<file path="config.mk">
export PLATFORM = asap7
export DESIGN_NAME = tnaf_scheduler_flat
export DESIGN_NICKNAME = d
export VERILOG_FILES = /design/src/rtl/tnaf_scheduler_pkg.sv /design/src/rtl/tnaf_scheduler_if.sv /design/src/rtl/tnaf_digit_fifo.sv /design/src/rtl/tnaf_scheduler.sv /design/src/flat_wrapper.sv
export SDC_FILE = /design/constraint.sdc
export NUM_CORES = 1
export LEC_CHECK = 0
export ABC_CLOCK_PERIOD_IN_PS = 236
export BUFFER_PORTS_ARGS = -buffer_cell BUFx2_ASAP7_75t_R
export CAP_MARGIN = 20
export CELL_PAD_IN_SITES_DETAIL_PLACEMENT = 1
export CELL_PAD_IN_SITES_GLOBAL_PLACEMENT = 2
export CORE_MARGIN = 0.75
export CORE_UTILIZATION = 35
export CORNER = BC
export CTS_BUF_LIST = BUFx16f_ASAP7_75t_R
export DETAILED_ROUTE_END_ITERATION = 8
export PLACE_DENSITY = 0.88
export SKIP_LAST_GASP = 1
export SLEW_MARGIN = 20
export SYNTH_ARGS = -nofsm -noshare
export SYNTH_HDL_FRONTEND = slang
export SYNTH_SLANG_ARGS = --single-unit
export TNS_END_PERCENT = 1
</file>
<file path="constraint.sdc">
# times in ps, capacitances in fF
create_clock -name clk -period 236 [get_ports clk]
set_input_delay 35.4 -clock clk [delete_from_list [all_inputs] [get_ports clk]]
set_output_delay 35.4 -clock clk [all_outputs]
set_load 10 [all_outputs]
</file>
<file path="src/rtl/tnaf_scheduler_pkg.sv">
// Shared constants, encodings and types for the TNAF scalar-multiply scheduler
// and its digit FIFO.
package tnaf_scheduler_pkg;

  localparam int FIFO_DEPTH     = 8;
  localparam int FIFO_AW        = $clog2(FIFO_DEPTH);
  localparam int LEVEL_W        = FIFO_AW + 1;
  localparam int SUSPEND_THRESH = 6;
  localparam int DCOUNT_W       = 9;

  typedef enum logic [1:0] {
    CMD_FROB  = 2'b00,
    CMD_ADD   = 2'b01,
    CMD_SUB   = 2'b10,
    CMD_FINAL = 2'b11
  } pu_cmd_e;

  typedef enum logic [2:0] {
    ST_IDLE       = 3'd0,
    ST_LAUNCH     = 3'd1,
    ST_ISSUE_OP   = 3'd2,
    ST_ISSUE_FROB = 3'd3,
    ST_FINAL      = 3'd4,
    ST_FINISH     = 3'd5
  } state_e;

  // One tau-adic NAF digit: value is 0 when nz=0, otherwise -1 or +1 by sign.
  typedef struct packed {
    logic nz;
    logic sign;
  } digit_t;

  function automatic pu_cmd_e op_cmd(input digit_t d);
    return d.sign ? CMD_SUB : CMD_ADD;
  endfunction

endpackage

</file>
<file path="src/rtl/tnaf_scheduler_if.sv">
// Converter and point-unit handshake bundle; master is the scheduler side.
interface tnaf_scheduler_if;

  logic       sc_start;
  logic       sc_tbit_ready;
  logic       sc_tbit_nz;
  logic       sc_tbit_sign;
  logic       sc_done;
  logic       sc_suspend;
  logic [1:0] pu_cmd;
  logic       pu_cmd_valid;
  logic       pu_cmd_ready;

  modport master (
    output sc_start,
    output sc_suspend,
    output pu_cmd,
    output pu_cmd_valid,
    input  sc_tbit_ready,
    input  sc_tbit_nz,
    input  sc_tbit_sign,
    input  sc_done,
    input  pu_cmd_ready
  );

  modport slave (
    input  sc_start,
    input  sc_suspend,
    input  pu_cmd,
    input  pu_cmd_valid,
    output sc_tbit_ready,
    output sc_tbit_nz,
    output sc_tbit_sign,
    output sc_done,
    output pu_cmd_ready
  );

endinterface

</file>
<file path="src/rtl/tnaf_digit_fifo.sv">
// 8-entry digit FIFO with registered storage; head is the oldest entry and a
// write at a full level is dropped unless a pop happens in the same cycle.
module tnaf_digit_fifo
  import tnaf_scheduler_pkg::*;
(
  input  logic               clk,
  input  logic               rst,
  input  logic               flush,
  input  logic               wr_en,
  input  digit_t             wr_data,
  input  logic               rd_en,
  output digit_t             head,
  output logic [LEVEL_W-1:0] level,
  output logic               overflow
);

  logic [FIFO_AW-1:0] wr_ptr_q, wr_ptr_d;
  logic [FIFO_AW-1:0] rd_ptr_q, rd_ptr_d;
  logic [LEVEL_W-1:0] level_q, level_d;
  logic               full;
  logic               empty;
  logic               do_wr;
  logic               do_rd;
  digit_t             mem [FIFO_DEPTH];

  always_comb begin
    full     = (level_q == LEVEL_W'(FIFO_DEPTH));
    empty    = (level_q == '0);
    do_rd    = rd_en && !empty && !flush;
    // At full, a same-cycle pop frees the slot the write lands in.
    do_wr    = wr_en && !flush && (!full || do_rd);
    overflow = wr_en && !flush && full && !do_rd;

    wr_ptr_d = wr_ptr_q;
    rd_ptr_d = rd_ptr_q;
    level_d  = level_q;
    if (flush) begin
      wr_ptr_d = '0;
      rd_ptr_d = '0;
      level_d  = '0;
    end else begin
      if (do_wr) wr_ptr_d = wr_ptr_q + 1'b1;
      if (do_rd) rd_ptr_d = rd_ptr_q + 1'b1;
      case ({do_wr, do_rd})
        2'b10:   level_d = level_q + 1'b1;
        2'b01:   level_d = level_q - 1'b1;
        default: level_d = level_q;
      endcase
    end
  end

  always_ff @(posedge clk or negedge rst) begin
    if (!rst) begin
      wr_ptr_q <= '0;
      rd_ptr_q <= '0;
      level_q  <= '0;
    end else begin
      wr_ptr_q <= wr_ptr_d;
      rd_ptr_q <= rd_ptr_d;
      level_q  <= level_d;
    end
  end

  always_ff @(posedge clk) begin
    if (do_wr) mem[wr_ptr_q] <= wr_data;
  end

  assign head  = mem[rd_ptr_q];
  assign level = level_q;

endmodule

</file>
<file path="src/rtl/tnaf_scheduler.sv">
// Scheduler for a tau-adic NAF scalar multiply: buffers converter digits and
// sequences FROB/ADD/SUB/FINAL commands to the point unit.
module tnaf_scheduler
  import tnaf_scheduler_pkg::*;
(
  input  logic                clk,
  input  logic                rst,
  input  logic                start,
  tnaf_scheduler_if.master    bus,
  output logic                busy,
  output logic                done,
  output logic                error,
  output logic [DCOUNT_W-1:0] digit_count,
  output logic [LEVEL_W-1:0]  fifo_level
);

  state_e              state_q, state_d;
  logic [DCOUNT_W-1:0] digit_count_q, digit_count_d;
  logic                error_q, error_d;
  logic                sc_suspend_q, sc_suspend_d;

  logic                fifo_wr;
  logic                fifo_rd;
  logic                fifo_flush;
  logic                fifo_ovf;
  digit_t              fifo_wdata;
  digit_t              fifo_head;
  logic [LEVEL_W-1:0]  fifo_lvl;

  logic                sc_start_c;
  logic                done_c;
  logic                cmd_valid_c;
  pu_cmd_e             cmd_c;

  assign busy       = (state_q != ST_IDLE);
  assign fifo_wr    = bus.sc_tbit_ready && busy;
  assign fifo_wdata = digit_t'({bus.sc_tbit_nz, bus.sc_tbit_sign});

  tnaf_digit_fifo u_fifo (
    .clk      (clk),
    .rst      (rst),
    .flush    (fifo_flush),
    .wr_en    (fifo_wr),
    .wr_data  (fifo_wdata),
    .rd_en    (fifo_rd),
    .head     (fifo_head),
    .level    (fifo_lvl),
    .overflow (fifo_ovf)
  );

  // Suspend lags the level by one cycle; the threshold leaves room for the
  // digits the converter already has in flight when it sees it.
  assign sc_suspend_d = (fifo_lvl >= LEVEL_W'(SUSPEND_THRESH));

  always_comb begin
    state_d       = state_q;
    digit_count_d = digit_count_q;
    error_d       = error_q | fifo_ovf;
    sc_start_c    = 1'b0;
    done_c        = 1'b0;
    cmd_valid_c   = 1'b0;
    cmd_c         = CMD_FROB;
    fifo_rd       = 1'b0;
    fifo_flush    = 1'b0;

    case (state_q)
      ST_IDLE: begin
        fifo_flush = 1'b1;
        if (start) state_d = ST_LAUNCH;
      end
      ST_LAUNCH: begin
        sc_start_c    = 1'b1;
        fifo_flush    = 1'b1;
        digit_count_d = '0;
        error_d       = 1'b0;
        state_d       = ST_ISSUE_OP;
      end
      ST_ISSUE_OP: begin
        if (fifo_lvl != '0) begin
          if (fifo_head.nz) begin
            cmd_valid_c = 1'b1;
            cmd_c       = op_cmd(fifo_head);
            if (bus.pu_cmd_ready) state_d = ST_ISSUE_FROB;
          end else begin
            state_d = ST_ISSUE_FROB;
          end
        end else if (bus.sc_done) begin
          state_d = ST_FINAL;
        end
      end
      ST_ISSUE_FROB: begin
        cmd_valid_c = 1'b1;
        cmd_c       = CMD_FROB;
        if (bus.pu_cmd_ready) begin
          fifo_rd = 1'b1;
          if (digit_count_q != '1) digit_count_d = digit_count_q + 1'b1;
          state_d = ST_ISSUE_OP;
        end
      end
      ST_FINAL: begin
        cmd_valid_c = 1'b1;
        cmd_c       = CMD_FINAL;
        if (bus.pu_cmd_ready) state_d = ST_FINISH;
      end
      ST_FINISH: begin
        done_c  = 1'b1;
        state_d = ST_IDLE;
      end
      default: begin
        state_d = ST_IDLE;
      end
    endcase
  end

  always_ff @(posedge clk or negedge rst) begin
    if (!rst) begin
      state_q       <= ST_IDLE;
      digit_count_q <= '0;
      error_q       <= 1'b0;
      sc_suspend_q  <= 1'b0;
    end else begin
      state_q       <= state_d;
      digit_count_q <= digit_count_d;
      error_q       <= error_d;
      sc_suspend_q  <= sc_suspend_d;
    end
  end

  assign bus.sc_start     = sc_start_c;
  assign bus.sc_suspend   = sc_suspend_q;
  assign bus.pu_cmd       = cmd_c;
  assign bus.pu_cmd_valid = cmd_valid_c;
  assign done             = done_c;
  assign error            = error_q;
  assign digit_count      = digit_count_q;
  assign fifo_level       = fifo_lvl;

endmodule

</file>
<file path="src/flat_wrapper.sv">
// flat-port wrapper written by rule: the top's interface ports become plain ports
module tnaf_scheduler_flat import tnaf_scheduler_pkg::*;
  (clk, rst, start, busy, done, error, digit_count, fifo_level, bus_sc_start, bus_sc_suspend, bus_pu_cmd, bus_pu_cmd_valid, bus_sc_tbit_ready, bus_sc_tbit_nz, bus_sc_tbit_sign, bus_sc_done, bus_pu_cmd_ready);
  tnaf_scheduler_if bus_i ();
  input  logic clk;
  input  logic rst;
  input  logic start;
  output logic busy;
  output logic done;
  output logic error;
  output logic [DCOUNT_W-1:0] digit_count;
  output logic [LEVEL_W-1:0] fifo_level;
  output wire logic [$bits(bus_i.sc_start)-1:0] bus_sc_start;
  output wire logic [$bits(bus_i.sc_suspend)-1:0] bus_sc_suspend;
  output wire logic [$bits(bus_i.pu_cmd)-1:0] bus_pu_cmd;
  output wire logic [$bits(bus_i.pu_cmd_valid)-1:0] bus_pu_cmd_valid;
  input wire logic [$bits(bus_i.sc_tbit_ready)-1:0] bus_sc_tbit_ready;
  input wire logic [$bits(bus_i.sc_tbit_nz)-1:0] bus_sc_tbit_nz;
  input wire logic [$bits(bus_i.sc_tbit_sign)-1:0] bus_sc_tbit_sign;
  input wire logic [$bits(bus_i.sc_done)-1:0] bus_sc_done;
  input wire logic [$bits(bus_i.pu_cmd_ready)-1:0] bus_pu_cmd_ready;
  assign bus_sc_start = bus_i.sc_start;
  assign bus_sc_suspend = bus_i.sc_suspend;
  assign bus_pu_cmd = bus_i.pu_cmd;
  assign bus_pu_cmd_valid = bus_i.pu_cmd_valid;
  assign bus_i.sc_tbit_ready = bus_sc_tbit_ready;
  assign bus_i.sc_tbit_nz = bus_sc_tbit_nz;
  assign bus_i.sc_tbit_sign = bus_sc_tbit_sign;
  assign bus_i.sc_done = bus_sc_done;
  assign bus_i.pu_cmd_ready = bus_pu_cmd_ready;
  tnaf_scheduler u_core (.clk(clk), .rst(rst), .start(start), .bus(bus_i), .busy(busy), .done(done), .error(error), .digit_count(digit_count), .fifo_level(fifo_level));
endmodule
</file>
; ---- Word level (Yosys, flattened, before mapping)
; Memories as Yosys holds them, arrays and structs flattened.
; Index checks and enable logic that the tools add are counted.
[totals]
reg_bits = 24
ramBits = 16
memories = 1
out_inout_bits = 21
in_bits = 8
elab_cells = 86
[mem_list]
columns = memory, words, width, read_ports, rd_clocked_by_memory_dff, write_ports, line_no
row1 = u_core.u_fifo.mem, 8, 2, 1, 0, 1, tnaf_digit_fifo.sv:24  ; digit_t mem [FIFO_DEPTH];
[classes]
bitwise_logic = 1
n_addsub = 5
magnitude_cmp = 1
eq_ne = 15
n_reduce_logical = 24
muxes = 32
[op_table]
columns = op, n
row1 = $mux W3, 11
row2 = $mux W9, 2
row3 = $pmux W9 S2, 1
row4 = $pmux W3 S5, 1
row5 = $mux W1, 10
row6 = $add A9 B1 Y9 const B, 1
row7 = $ne A9 B9 Y1 const B, 1
row8 = $pmux W4 S2, 1
row9 = $logic_and A1 B1 Y1, 7
row10 = $add A3 B1 Y3 const B, 2
row11 = $eq A3 B2 Y1 const B, 2
row12 = $eq A3 B3 Y1 const B, 2
row13 = $mux W2, 3
row14 = $ne A2 B2 Y1 const B, 3
row15 = $reduce_bool A2 Y1, 3
row16 = $reduce_bool A3 Y1, 2
row17 = $reduce_and A5 Y1, 1
row18 = $add A4 B1 Y4 const B, 1
row19 = $eq A4 B4 Y1 const B, 1
row20 = $ge A4 B3 Y1 const B, 1
row21 = $logic_not A1 Y1, 4
row22 = $logic_not A4 Y1, 1
row23 = $mux W4, 1
row24 = $ne A4 B4 Y1 const B, 1
row25 = 14 further kinds, 15

; ---- Logic depth before layout (Yosys ltp)
; Gate-level depths: netlist of the first run.
[logic_depth]
word_depth = 10
ltp_mapped = 10
depth_no_buf = 8

; ---- By module
; A second synthesis of the first run with hierarchy kept.
[unflattened]
hier_cells = 292
area_unflattened_um2 = 36.989
[modules_own_cells]
columns = mod, area_each_um2, seq_area_each_um2, cells_per_inst, instances
row1 = tnaf_digit_fifo, 23.284, 8.456, 183, 1
row2 = tnaf_scheduler, 13.705, 5.307, 109, 1

; ---- Least setup slack after synthesis of the first run
; OpenSTA, ideal clock, no wires.
[synth_timing]
path_kind = register to register
startpoint = reg u_core.u_fifo.level_q[0] (netlist: u_core.u_fifo.level[0])
endpoint = reg u_core.u_fifo.level_q[2] (netlist: u_core.u_fifo.level[2])
period_less_slack_ps = 259.2
t_arrival_ps = 254.0
path_stages_with_launch = 10
required_ps = 230.8
n_path_buf = 1
slack_ps = -23.2
cell_sequence = DFFASRHQNx1 -> AND4x2 -> OR5x1 -> BUFx6f -> NOR2x1 -> INVx1 -> FAx1 -> NOR3x1 -> OA221x2 -> AO21x2
[synth_between]
elab_chain_cells = 9
word_cells_on_any_way = 15
classes_between = add/sub (2) / eq/ne (3) / mux (2) / reduce/logical (8)
[synth_rtl]
columns = item, line_no
row1 = from (decl), tnaf_digit_fifo.sv:19  ; logic [LEVEL_W-1:0] level_q, level_d;
row2 = from (signal assigned), tnaf_digit_fifo.sv:60  ; level_q <= level_d;
row3 = $logic_not A4 Y1, tnaf_digit_fifo.sv:28  ; empty = (level_q == '0);
row4 = $logic_not A1 Y1, tnaf_digit_fifo.sv:29  ; do_rd = rd_en && !empty && !flush;
row5 = $logic_and A1 B1 Y1 (2 in a row), tnaf_digit_fifo.sv:29
row6 = $logic_or A1 B1 Y1, tnaf_digit_fifo.sv:31  ; do_wr = wr_en && !flush && (!full || do_rd);
row7 = $logic_and A1 B1 Y1, tnaf_digit_fifo.sv:31
row8 = $eq A2 B1 Y1 or $eq A2 B2 Y1 (tied branches), tnaf_digit_fifo.sv:44  ; case ({do_wr, do_rd})
row9 = $pmux W4 S2, tnaf_digit_fifo.sv:44
row10 = $mux W4, tnaf_digit_fifo.sv:37  ; if (flush) begin
; Parallel ways exist; a longest one is shown, timed or not.
; A chain may end at the register's enable or synchronous reset.

; ---- Final worst setup path of the first run
[layout_timing]
startpoint = reg u_core.u_fifo.rd_ptr_q[0]
endpoint = out bus_pu_cmd[0]
[layout_between]
elab_chain_cells = 5
[layout_rtl]
columns = item, line_no
row1 = from (decl), tnaf_digit_fifo.sv:18  ; logic [FIFO_AW-1:0] rd_ptr_q, rd_ptr_d;
row2 = from (signal assigned), tnaf_digit_fifo.sv:59  ; rd_ptr_q <= rd_ptr_d;
row3 = $mem_v2 Z8 W2 *, --
row4 = $mux W2, tnaf_scheduler_pkg.sv:34  ; return d.sign ? CMD_SUB : CMD_ADD;
row5 = $mux W2 *, tnaf_scheduler.sv:80  ; if (fifo_head.nz) begin
row6 = $mux W2 *, tnaf_scheduler.sv:79  ; if (fifo_lvl != '0) begin
row7 = $pmux W2 S2 *, tnaf_scheduler.sv:66  ; case (state_q)
row8 = to (decl), flat_wrapper.sv:15  ; output wire logic [$bits(bus_i.pu_cmd)-1:0] bus_pu_cmd;
; Mark *: on every way between the ends. The rest lies on a longest branch, timed or not.

==> flow_summary.toml, run 1 <==
[status]
outcome = "finished with violations"
violations = "setup timing"

[power]
p_per_area_nw_per_um2 = 34820
irDropWorstVdd_mv = 9.515
leakage_nw = 26.33
total_power_mw = 1.511

[sta]
finalSetupViolCount = 3
finalClockSkew_ps = 2.634
rsz0062_at_grt = "true"
fin_ws_ps = -2.348
maxSlewHeadroom_pct = 73.24
maxSlewViolCount = 0
timing.final.crit_share_pct = 101.0
tns_ps = -6.129
fin_crit_ps = 238.3
timing_hold_violations_final = 0
worst_pin_slew_ps = 85.63
max_freq_mhz = 4196

[synthesis]
yosys_register_bits = 40
syn_area_um2 = 35.40
ys_types = 34
ys_warn_count = 1
ys_seq_area_share_pct = 38.88
synthCells = 281
post_synth.cell_area_avg_um2 = 0.1260

[routing]
wl_m3_um = 372
drc = 0
ant_nets = 0
drtIter0Drc = 79
vias = 2717
topRoutingLayerUsed = "M5"
wl_um = 743
wl_m4_um = 44
viasPerCell = 6.500
routedWlPerCell_um = 1.778
wl_m2_um = 306
drt_pass1_iterations = 2

[final_layout]
fillers = 646
nets = 352
multiInputGateArea_um2 = 18.49
area.growth.synth_to_final_pct = 22.61
regArea_um2 = 13.76
layout-drive-gt1-share_pct = 33.14
final_common_cell = "AO21x1"
n_antenna_cell = 0
final_cell_mix = "AO21x1 (40), INVx1 (37), AND3x1 (25), BUFx2 (25)"

[hold_path]
hold_path_class = "input port to async pin"

[floorplanning]
dieHeight_um = 11.56
fp.coreArea_um2 = 100.3
dieArea_um2 = 133.6
row_count = 37
die_w_um = 11.56
start_util_pct = 35.28
ioPinCount = 29

[placed_design]
port_buffers = 28
dp_hpwl_um = 561.2
globalplace.congestion = 0.5511
pre_cts_ws_ps = 11.27

[clock_tree]
clkTransAtPathRegs_ps = 9
clock_latency_ps = 33
clkSinkCount = 40
ctsHoldBuffers = 0
htree_levels = 2
root_buffer = "BUFx16f"
cts_tree = "done"
cts_buffer_depth = 2
cts_made_buffers = 5

[setup_path]
cp-start-kind = "register"
crit_required_ps = 201
cp-end-kind = "output pin"
crit_arrival_ps = 203
worstSetupPathType = "register to output pin"
crit_fanout = 7

[global_route]
grt_overflow_total = 0
first_global_vias = 2679
grt_max_degree = 25
grt_first_pass_wirelength_um = 1219
grt_usage_pct = 6.980

[run]
maxCapViolCount = 0
[layer usage]
layer  vias to the layer above  track usage (%)
M5                           0            2.377
M7                           -                0
M1                        1061                -
M3                         105            14.61
M4                          22            1.576
M2                        1529            15.37
M6                           0                0
[report_power, final]
| part | internal (mW) | switching (mW) | leakage (nW) |
|---|---|---|---|
| combinational | 0.354 | 0.422 | 19.4 |
| clock | 0.234 | 0.111 | 2.04 |
| sequential | 0.330 | 0.0604 | 4.90 |
| total | 0.918 | 0.593 | 26.3 |
[sequential cells by signal (all words and copies together), names as in the netlist]
register                cells
u_core.u_fifo.wr_ptr_q      3
u_core.error                1
u_core.digit_count          9
u_core.state_q              3
u_core.u_fifo.mem          16
u_core.bus.sc_suspend       1
u_core.u_fifo.level         4
u_core.u_fifo.rd_ptr_q      3
[cell families (layout without fill, tap and decap cells)]
group	Yosys count	in the layout	share of synthesized area, %
AOI/OAI and AO/OA	80	80	23.56
and+or+nand+nor	99	99	26.11
buffers and inverters	56	96	8.937
adders and majority gates	1	1	0.5766
xor gates and xnor gates	4	4	1.812
other	1	24	0.1236
DFF	40	40	38.88
[cell usage after synthesis (all sizes together)]
library cell | count | area, µm²
AO21 | 41 | 3.601
INV | 39 | 1.706
AND3 | 25 | 2.187
DFFASRHQN | 24 | 9.098
AND2 | 18 | 1.575
BUF | 17 | 1.458
OA211 | 17 | 1.983
DFFHQN | 16 | 4.666
NOR2 | 15 | 1.312
NAND2 | 14 | 1.225
OA21 | 8 | 0.8165
OR3 | 8 | 0.7436
AND4 | 6 | 0.6415
OAI21 | 4 | 0.4666
OR5 | 4 | 0.4666
XNOR2 | 4 | 0.6415
AO221 | 3 | 0.4374
AOI21 | 3 | 0.3499
NOR3 | 3 | 0.4811
AND5 | 2 | 0.2333
OR2 | 2 | 0.1750
OR4 | 2 | 0.2041
AO22 | 1 | 0.1312
AOI211 | 1 | 0.1750
FA | 1 | 0.2041
OA221 | 1 | 0.2333
OAI22 | 1 | 0.1458
TIEHI | 1 | 0.04374
[worst max-delay path, stage by stage (launching register included)]
cell	delay, ps
DFFASRHQNx1	45
BUFx3	21
AND2x2	16
AO21x1	17
AO221x1	24
NOR2x1	13
AO21x1	17
BUFx6f	17
[timing repair]
| action | CTS | global route |
|---|---|---|
| gates cloned | 0 | 0 |
| pin swaps | 1 | 0 |
| gates resized for setup | 12 | 0 |
| setup buffers | 3 | 0 |
| endpoints found under the setup margin | 3 | 4 |
[path summary, 6_finish.rpt]
kind / from / endpoint / cells after the start / slack (ps)
worst max-delay path: u_core.u_fifo.rd_ptr_q[0]$_DFFE_PN0P_ / bus_pu_cmd[0] / 7 / -2
worst min register to register: u_core.error$_DFF_PN0_ / u_core.error$_DFF_PN0_ / 1 / 40
max in group asynchronous: rst / u_core.state_q[1]$_DFFE_PN0P_ / 1 / 201
worst min-delay path: rst / u_core.digit_count[3]$_DFFE_PN0P_ / 1 / 12
worst max register to register: u_core.state_q[0]$_DFFE_PN0P_ / u_core.u_fifo.level[2]$_DFFE_PN0P_ / 8 / 7
min in group clk: bus_sc_tbit_sign / u_core.u_fifo.mem[0][0]$_DFFE_PP_ / 2 / 28
[area by class of cell]
class | instances | area share (%)
tie | 24 | 2.419
inverter | 39 | 3.997
timing repair buffer | 49 | 9.573
clock buffer | 6 | 4.434
sequential | 40 | 31.71
clock inverter | 2 | 0.3023
multi-input combinational | 184 | 42.59
tap | 74 | 4.971
[metrics by stage]
step,instances,hold slack (ps),area [µm²],util [%]
finish,418,12.38,43.40,43.26
detailed placement,407,40.48,40.79,40.66
global placement,407,39.77,40.79,40.66
CTS,418,15.64,43.40,43.26
global route,418,16.06,43.40,43.26
floorplan,304,18.50,36.48,-
Power figures use the tool's default switching activity.
==> run 2, diff against run 1 <==
--- a/config.mk
+++ b/config.mk
@@ -5,12 +5,10 @@
 export SDC_FILE = /design/constraint.sdc
 export NUM_CORES = 1
 export LEC_CHECK = 0
-export ABC_CLOCK_PERIOD_IN_PS = 236
 export BUFFER_PORTS_ARGS = -buffer_cell BUFx2_ASAP7_75t_R
 export CAP_MARGIN = 20
 export CELL_PAD_IN_SITES_DETAIL_PLACEMENT = 1
 export CELL_PAD_IN_SITES_GLOBAL_PLACEMENT = 2
-export CORE_MARGIN = 0.75
 export CORE_UTILIZATION = 35
 export CORNER = BC
 export CTS_BUF_LIST = BUFx16f_ASAP7_75t_R
==> run 2 against run 1 <==
Compared with the run above:
- the flow still finishes with violations (setup timing)
- clock-buffer cell count is 1 lower
- flip-flop and latch count unchanged
- clock skew is 0.51 ps lower
- critical path depth decreased by 1
- global-route usage decreased by 0.87 points
- non-clock buffer count shrank 2
- setup slack worse by 0.41 ps
- first-iteration DRC count decreased by 29%
- largest cell class unchanged
- highest routed layer unchanged
==> flow_summary.toml, run 2 (synthesis gave the netlist of run 1 again) <==
[clock_tree]
root_buffer = "BUFx16f"
cts_buffer_depth = 2
clkSinkCount = 40
ctsHoldBuffers = 0
clkTransAtPathRegs_ps = 9
htree_levels = 2
clock_latency_ps = 32
cts_tree = "done"
cts_made_buffers = 5

[floorplanning]
dieHeight_um = 12.06
row_count = 36
ioPinCount = 29
dieArea_um2 = 145.4
fp.coreArea_um2 = 97.10
start_util_pct = 36.46
die_w_um = 12.06

[routing]
drt_pass1_iterations = 3
drc = 0
ant_nets = 0
drtIter0Drc = 56
viasPerCell = 6.290
routedWlPerCell_um = 1.725
vias = 2604
wl_um = 714

[placed_design]
globalplace.congestion = 0.5469
dp_hpwl_um = 542.7
port_buffers = 28
pre_cts_ws_ps = 16.64

[final_layout]
layout-drive-gt1-share_pct = 32.75
n_antenna_cell = 0
final_common_cell = "AO21x1"
regArea_um2 = 13.76
final_cell_mix = "AO21x1 (40), INVx1 (37), AND3x1 (25), BUFx2 (25)"
largest_reg_flops = 16
area.growth.synth_to_final_pct = 21.25
largest_register = "u_core.u_fifo.mem"
multiInputGateArea_um2 = 18.49
nets = 350
fillers = 653
final_core_util_pct = 44.20

[run]
maxCapViolCount = 0

[power]
irDropWorstVdd_mv = 10.33
leakage_nw = 25.95
p_per_area_nw_per_um2 = 34140

[global_route]
first_global_vias = 2481
grt_max_degree = 25
grt_first_pass_wirelength_um = 1176
grt_overflow_total = 0
grt_usage_pct = 6.105

[sta]
worst_pin_slew_ps = 83.01
timing.final.crit_share_pct = 101.2
maxSlewViolCount = 0
finalClockSkew_ps = 2.124
max_freq_mhz = 4188
timing_hold_violations_final = 0
rsz0062_at_grt = "true"
finalSetupViolCount = 3
fin_crit_ps = 238.8
maxSlewHeadroom_pct = 74.06
fin_ws_ps = -2.755

[setup_path]
reg2reg_from = "u_core.u_fifo.level[2]$_DFFE_PN0P_"
cp-end-kind = "output pin"
r2r_setup_slack_ps = 9
path_cells = "BUFx3 > OA211x2 > OR3x1 > AND2x2 > AO21x1 > BUFx6f"
crit_arrival_ps = 203
critPathSlowestCell = "DFFASRHQNx1"
crit_required_ps = 201
worst_path_largest_cell_delay_ps = 45
cp-start-kind = "register"
worstSetupPathType = "register to output pin"
r2r_end = "u_core.u_fifo.level[2]$_DFFE_PN0P_"
crit_fanout = 7
rr_worst_depth = 7

[status]
outcome = "finished with violations"
violations = "setup timing"

[hold_path]
hold_path_class = "input port to async pin"
[run 2: final cells by class]
type / instances / area share, %
Timing Repair Buffer: 47 / 9.273
Tap cell: 72 / 4.891
Clock inverter: 3 / 0.4755
Multi-Input combinational cell: 184 / 43.07
Sequential cell: 40 / 32.07
Inverter: 39 / 4.042
Clock buffer: 5 / 3.736
Tie cell: 24 / 2.446
[run 2: worst max path at each step]
stage	startpoint	to	slack, ps	depth (start not counted)
after CTS	u_core.u_fifo.level[2]$_DFFE_PN0P_	bus_pu_cmd[0]	-4	6
after global routing	u_core.u_fifo.rd_ptr_q[0]$_DFFE_PN0P_	bus_pu_cmd[1]	-11	7
after global placement	bus_pu_cmd_ready	u_core.u_fifo.level[2]$_DFFE_PN0P_	19	7
final	u_core.u_fifo.rd_ptr_q[0]$_DFFE_PN0P_	bus_pu_cmd[1]	-3	6
after detailed placement	bus_pu_cmd_ready	u_core.u_fifo.level[2]$_DFFE_PN0P_	17	7
after floorplan	u_core.u_fifo.level[0]$_DFFE_PN0P_	u_core.u_fifo.level[2]$_DFFE_PN0P_	-9	9
[run 2: worst max-delay path: cells and delay by family (launching register included)]
family                 cells  cell delay, ps
AND/OR/NAND/NOR            2              42
buffers and inverters      2              38
flip-flops                 1              45
AO/OA/AOI/OAI              2              44
[run 2: layer usage]
metal  vias up  wire length, µm  GRT usage [%]
M1        1057                -              -
M2        1437              306          14.06
M3          85              347          12.02
M4          25               30          1.249
M5           0               29          2.441
M6           0                0              0
M7           -                0              0
[run 2: stage by stage]
| step | std cells | instance area (µm²) | total power, mW | setup TNS (ps) | hold WS (ps) |
|---|---|---|---|---|---|
| final | 414 | 42.92 | 1.465 | -6.892 | 15.12 |
| after global routing | 414 | 42.92 | 1.516 | -30.26 | 17.84 |
| after CTS | 414 | 42.92 | 1.474 | -11.70 | 16.25 |
| after detailed placement | 403 | 40.56 | 1.136 | 0 | 39.94 |
| after global placement | 403 | 40.56 | 1.131 | 0 | 39.61 |
| after floorplan | 304 | 36.48 | 1.034 | -9.177 | 18.50 |
[run 2: power breakdown]
| group | internal, mW | switching (mW) | total, mW | leakage [nW] |
|---|---|---|---|---|
| Sequential | 0.331 | 0.0598 | 0.390 | 4.90 |
| Clock | 0.198 | 0.112 | 0.310 | 1.76 |
| Combinational | 0.351 | 0.413 | 0.765 | 19.3 |
[run 2: what timing repair did]
action                                  CTS  global route
pin swaps                                 1             0
endpoints found under the setup margin    3             3
setup buffers                             3             0
resized for setup                        12             0
==> run 3, diff against run 2 <==
--- a/config.mk
+++ b/config.mk
@@ -9,6 +9,7 @@
 export CAP_MARGIN = 20
 export CELL_PAD_IN_SITES_DETAIL_PLACEMENT = 1
 export CELL_PAD_IN_SITES_GLOBAL_PLACEMENT = 2
+export CORE_MARGIN = 2.5
 export CORE_UTILIZATION = 35
 export CORNER = BC
 export CTS_BUF_LIST = BUFx16f_ASAP7_75t_R
==> run 3 against run 2 <==
Compared with the run above:
- global-route usage is 1.9 points lower
- fmax is 2.1% lower
- setup slack worse by 5.2 ps
- sequential share of layout area is 0.66 points lower
- the flow still finishes with violations (setup timing)
- critical path type unchanged
- sequential power is 1% lower
- hold slack worse by 2.2 ps
==> flow_summary.toml, run 3 (synthesis gave the netlist of run 1 again) <==
[status]
outcome = "finished with violations"
violations = "setup timing"

[placed_design]
pre_cts_ws_ps = 18.70
place_inst = 407
port_buffers = 28
globalplace.congestion = 0.5519
dp_hpwl_um = 588.3
placed_cell_area_um2 = 40.91

[power]
irDropWorstVdd_mv = 10.16
p_per_area_nw_per_um2 = 35880
leakage_nw = 26.78

[sta]
maxSlewViolCount = 0
finalClockSkew_ps = 2.560
finalSetupViolCount = 3
timing.final.crit_share_pct = 103.4
worst_pin_slew_ps = 85.23
fin_ws_ps = -7.953
rsz0062_at_grt = "true"
hold_slack_ps = 12.96
timing_hold_violations_final = 0
maxSlewHeadroom_pct = 73.36
max_freq_mhz = 4099
fin_crit_ps = 244.0

[clock_tree]
cts_made_buffers = 5
cts_buffer_depth = 2
clkSinkCount = 40
cts_tree = "done"
root_buffer = "BUFx16f"
htree_levels = 2
clock_latency_ps = 33
clkTransAtPathRegs_ps = 9

[hold_path]
hold_path_class = "input port to async pin"

[setup_path]
crit_required_ps = 201
path_cells = "BUFx3 > NAND2x1 > OA211x2 > OR3x1 > AND2x2 > AO21x1 > BUFx4f"
cp-start-kind = "register"
crit_fanout = 14
worstSetupPathType = "register to output pin"
rr_worst_depth = 9
critPathSlowestCell = "DFFASRHQNx1"
worst_path_largest_cell_delay_ps = 39
cp-end-kind = "output pin"
crit_arrival_ps = 209

[floorplanning]
ioPinCount = 29
start_util_pct = 36.46
fp.coreArea_um2 = 97.10
dieHeight_um = 15.06
die_w_um = 15.06
dieArea_um2 = 226.7
row_count = 36

[routing]
vias = 2662
drt_pass1_iterations = 4
routedWlPerCell_um = 1.874
wl_um = 785
drc = 0
drtIter0Drc = 78
viasPerCell = 6.353
ant_nets = 0

[final_layout]
fin_cells = 419
nets = 355
final_cell_mix = "AO21x1 (40), INVx1 (38), AND3x1 (25), BUFx2 (25)"
final_common_cell = "AO21x1"
n_antenna_cell = 0
largest_reg_flops = 16
area.growth.synth_to_final_pct = 23.81
largest_register = "u_core.u_fifo.mem"
layout-drive-gt1-share_pct = 33.43
fin_area_um2 = 43.83

[global_route]
grt_usage_pct = 4.162
grt_overflow_total = 0
first_global_vias = 2553
grt_max_degree = 25
grt_first_pass_wirelength_um = 1260

[run]
maxCapViolCount = 0
[run 3: final cells by class]
class / count / area [µm²]
multi-input combinational: 184 / 18.55
inverter: 39 / 1.720
tap: 72 / 2.100
clock inverter: 1 / 0.1021
clock buffer: 7 / 2.245
fill: 655 / 53.28
sequential: 40 / 13.76
timing repair buffer: 52 / 4.301
tie: 24 / 1.050
[run 3: worst max-delay path, delay by kind of cell (launching register included)]
kind / cells / cell delay, ps
AOI/OAI and AO/OA: 2 / 42
buffers and inverters: 2 / 43
DFF: 1 / 39
and+or+nand+nor: 3 / 50
[run 3: what timing repair did]
action	4_1_cts	5_1_grt
setup buffers	2	2
endpoints found under the setup margin	3	3
pin swaps	2	3
gates resized for setup	5	3
hold buffers	0	0
[run 3: layer usage]
layer	GRT usage [%]	vias to the layer above	wire [µm]
M7	0	-	0
M4	1.036	23	45
M5	1.195	0	20
M1	-	1067	-
M3	8.703	94	406
M2	9.109	1478	313
M6	0	0	0
[run 3: report_power, final]
| part | switching (mW) | total, mW | internal (mW) |
|---|---|---|---|
| Combinational | 0.429 | 0.795 | 0.367 |
| Clock | 0.120 | 0.392 | 0.272 |
| Sequential | 0.0549 | 0.385 | 0.330 |
[run 3: per-stage QoR]
step                TNS, ps  util [%]  power, mW
detailed placement        0     42.13      1.153
CTS                  -26.28     44.83      1.565
floorplan            -9.177         -      1.034
global placement          0     42.13      1.147
finish               -20.53     45.14      1.573
global route         -44.73     45.14      1.623
[run 3: path summary, 6_finish.rpt]
kind	from	to	slack [ps]
worst max register to register	u_core.u_fifo.level[3]$_DFFE_PN0P_	u_core.u_fifo.level[2]$_DFFE_PN0P_	7
max in group asynchronous	rst	u_core.digit_count[2]$_DFFE_PN0P_	203
worst min register to register	u_core.digit_count[8]$_DFFE_PN0P_	u_core.digit_count[8]$_DFFE_PN0P_	41
min in group clk	bus_sc_tbit_sign	u_core.u_fifo.mem[1][0]$_DFFE_PP_	26
worst min-delay path	rst	u_core.bus.sc_suspend$_DFF_PN0_	13
worst max-delay path	u_core.u_fifo.rd_ptr_q[1]$_DFFE_PN0P_	bus_pu_cmd[1]	-8
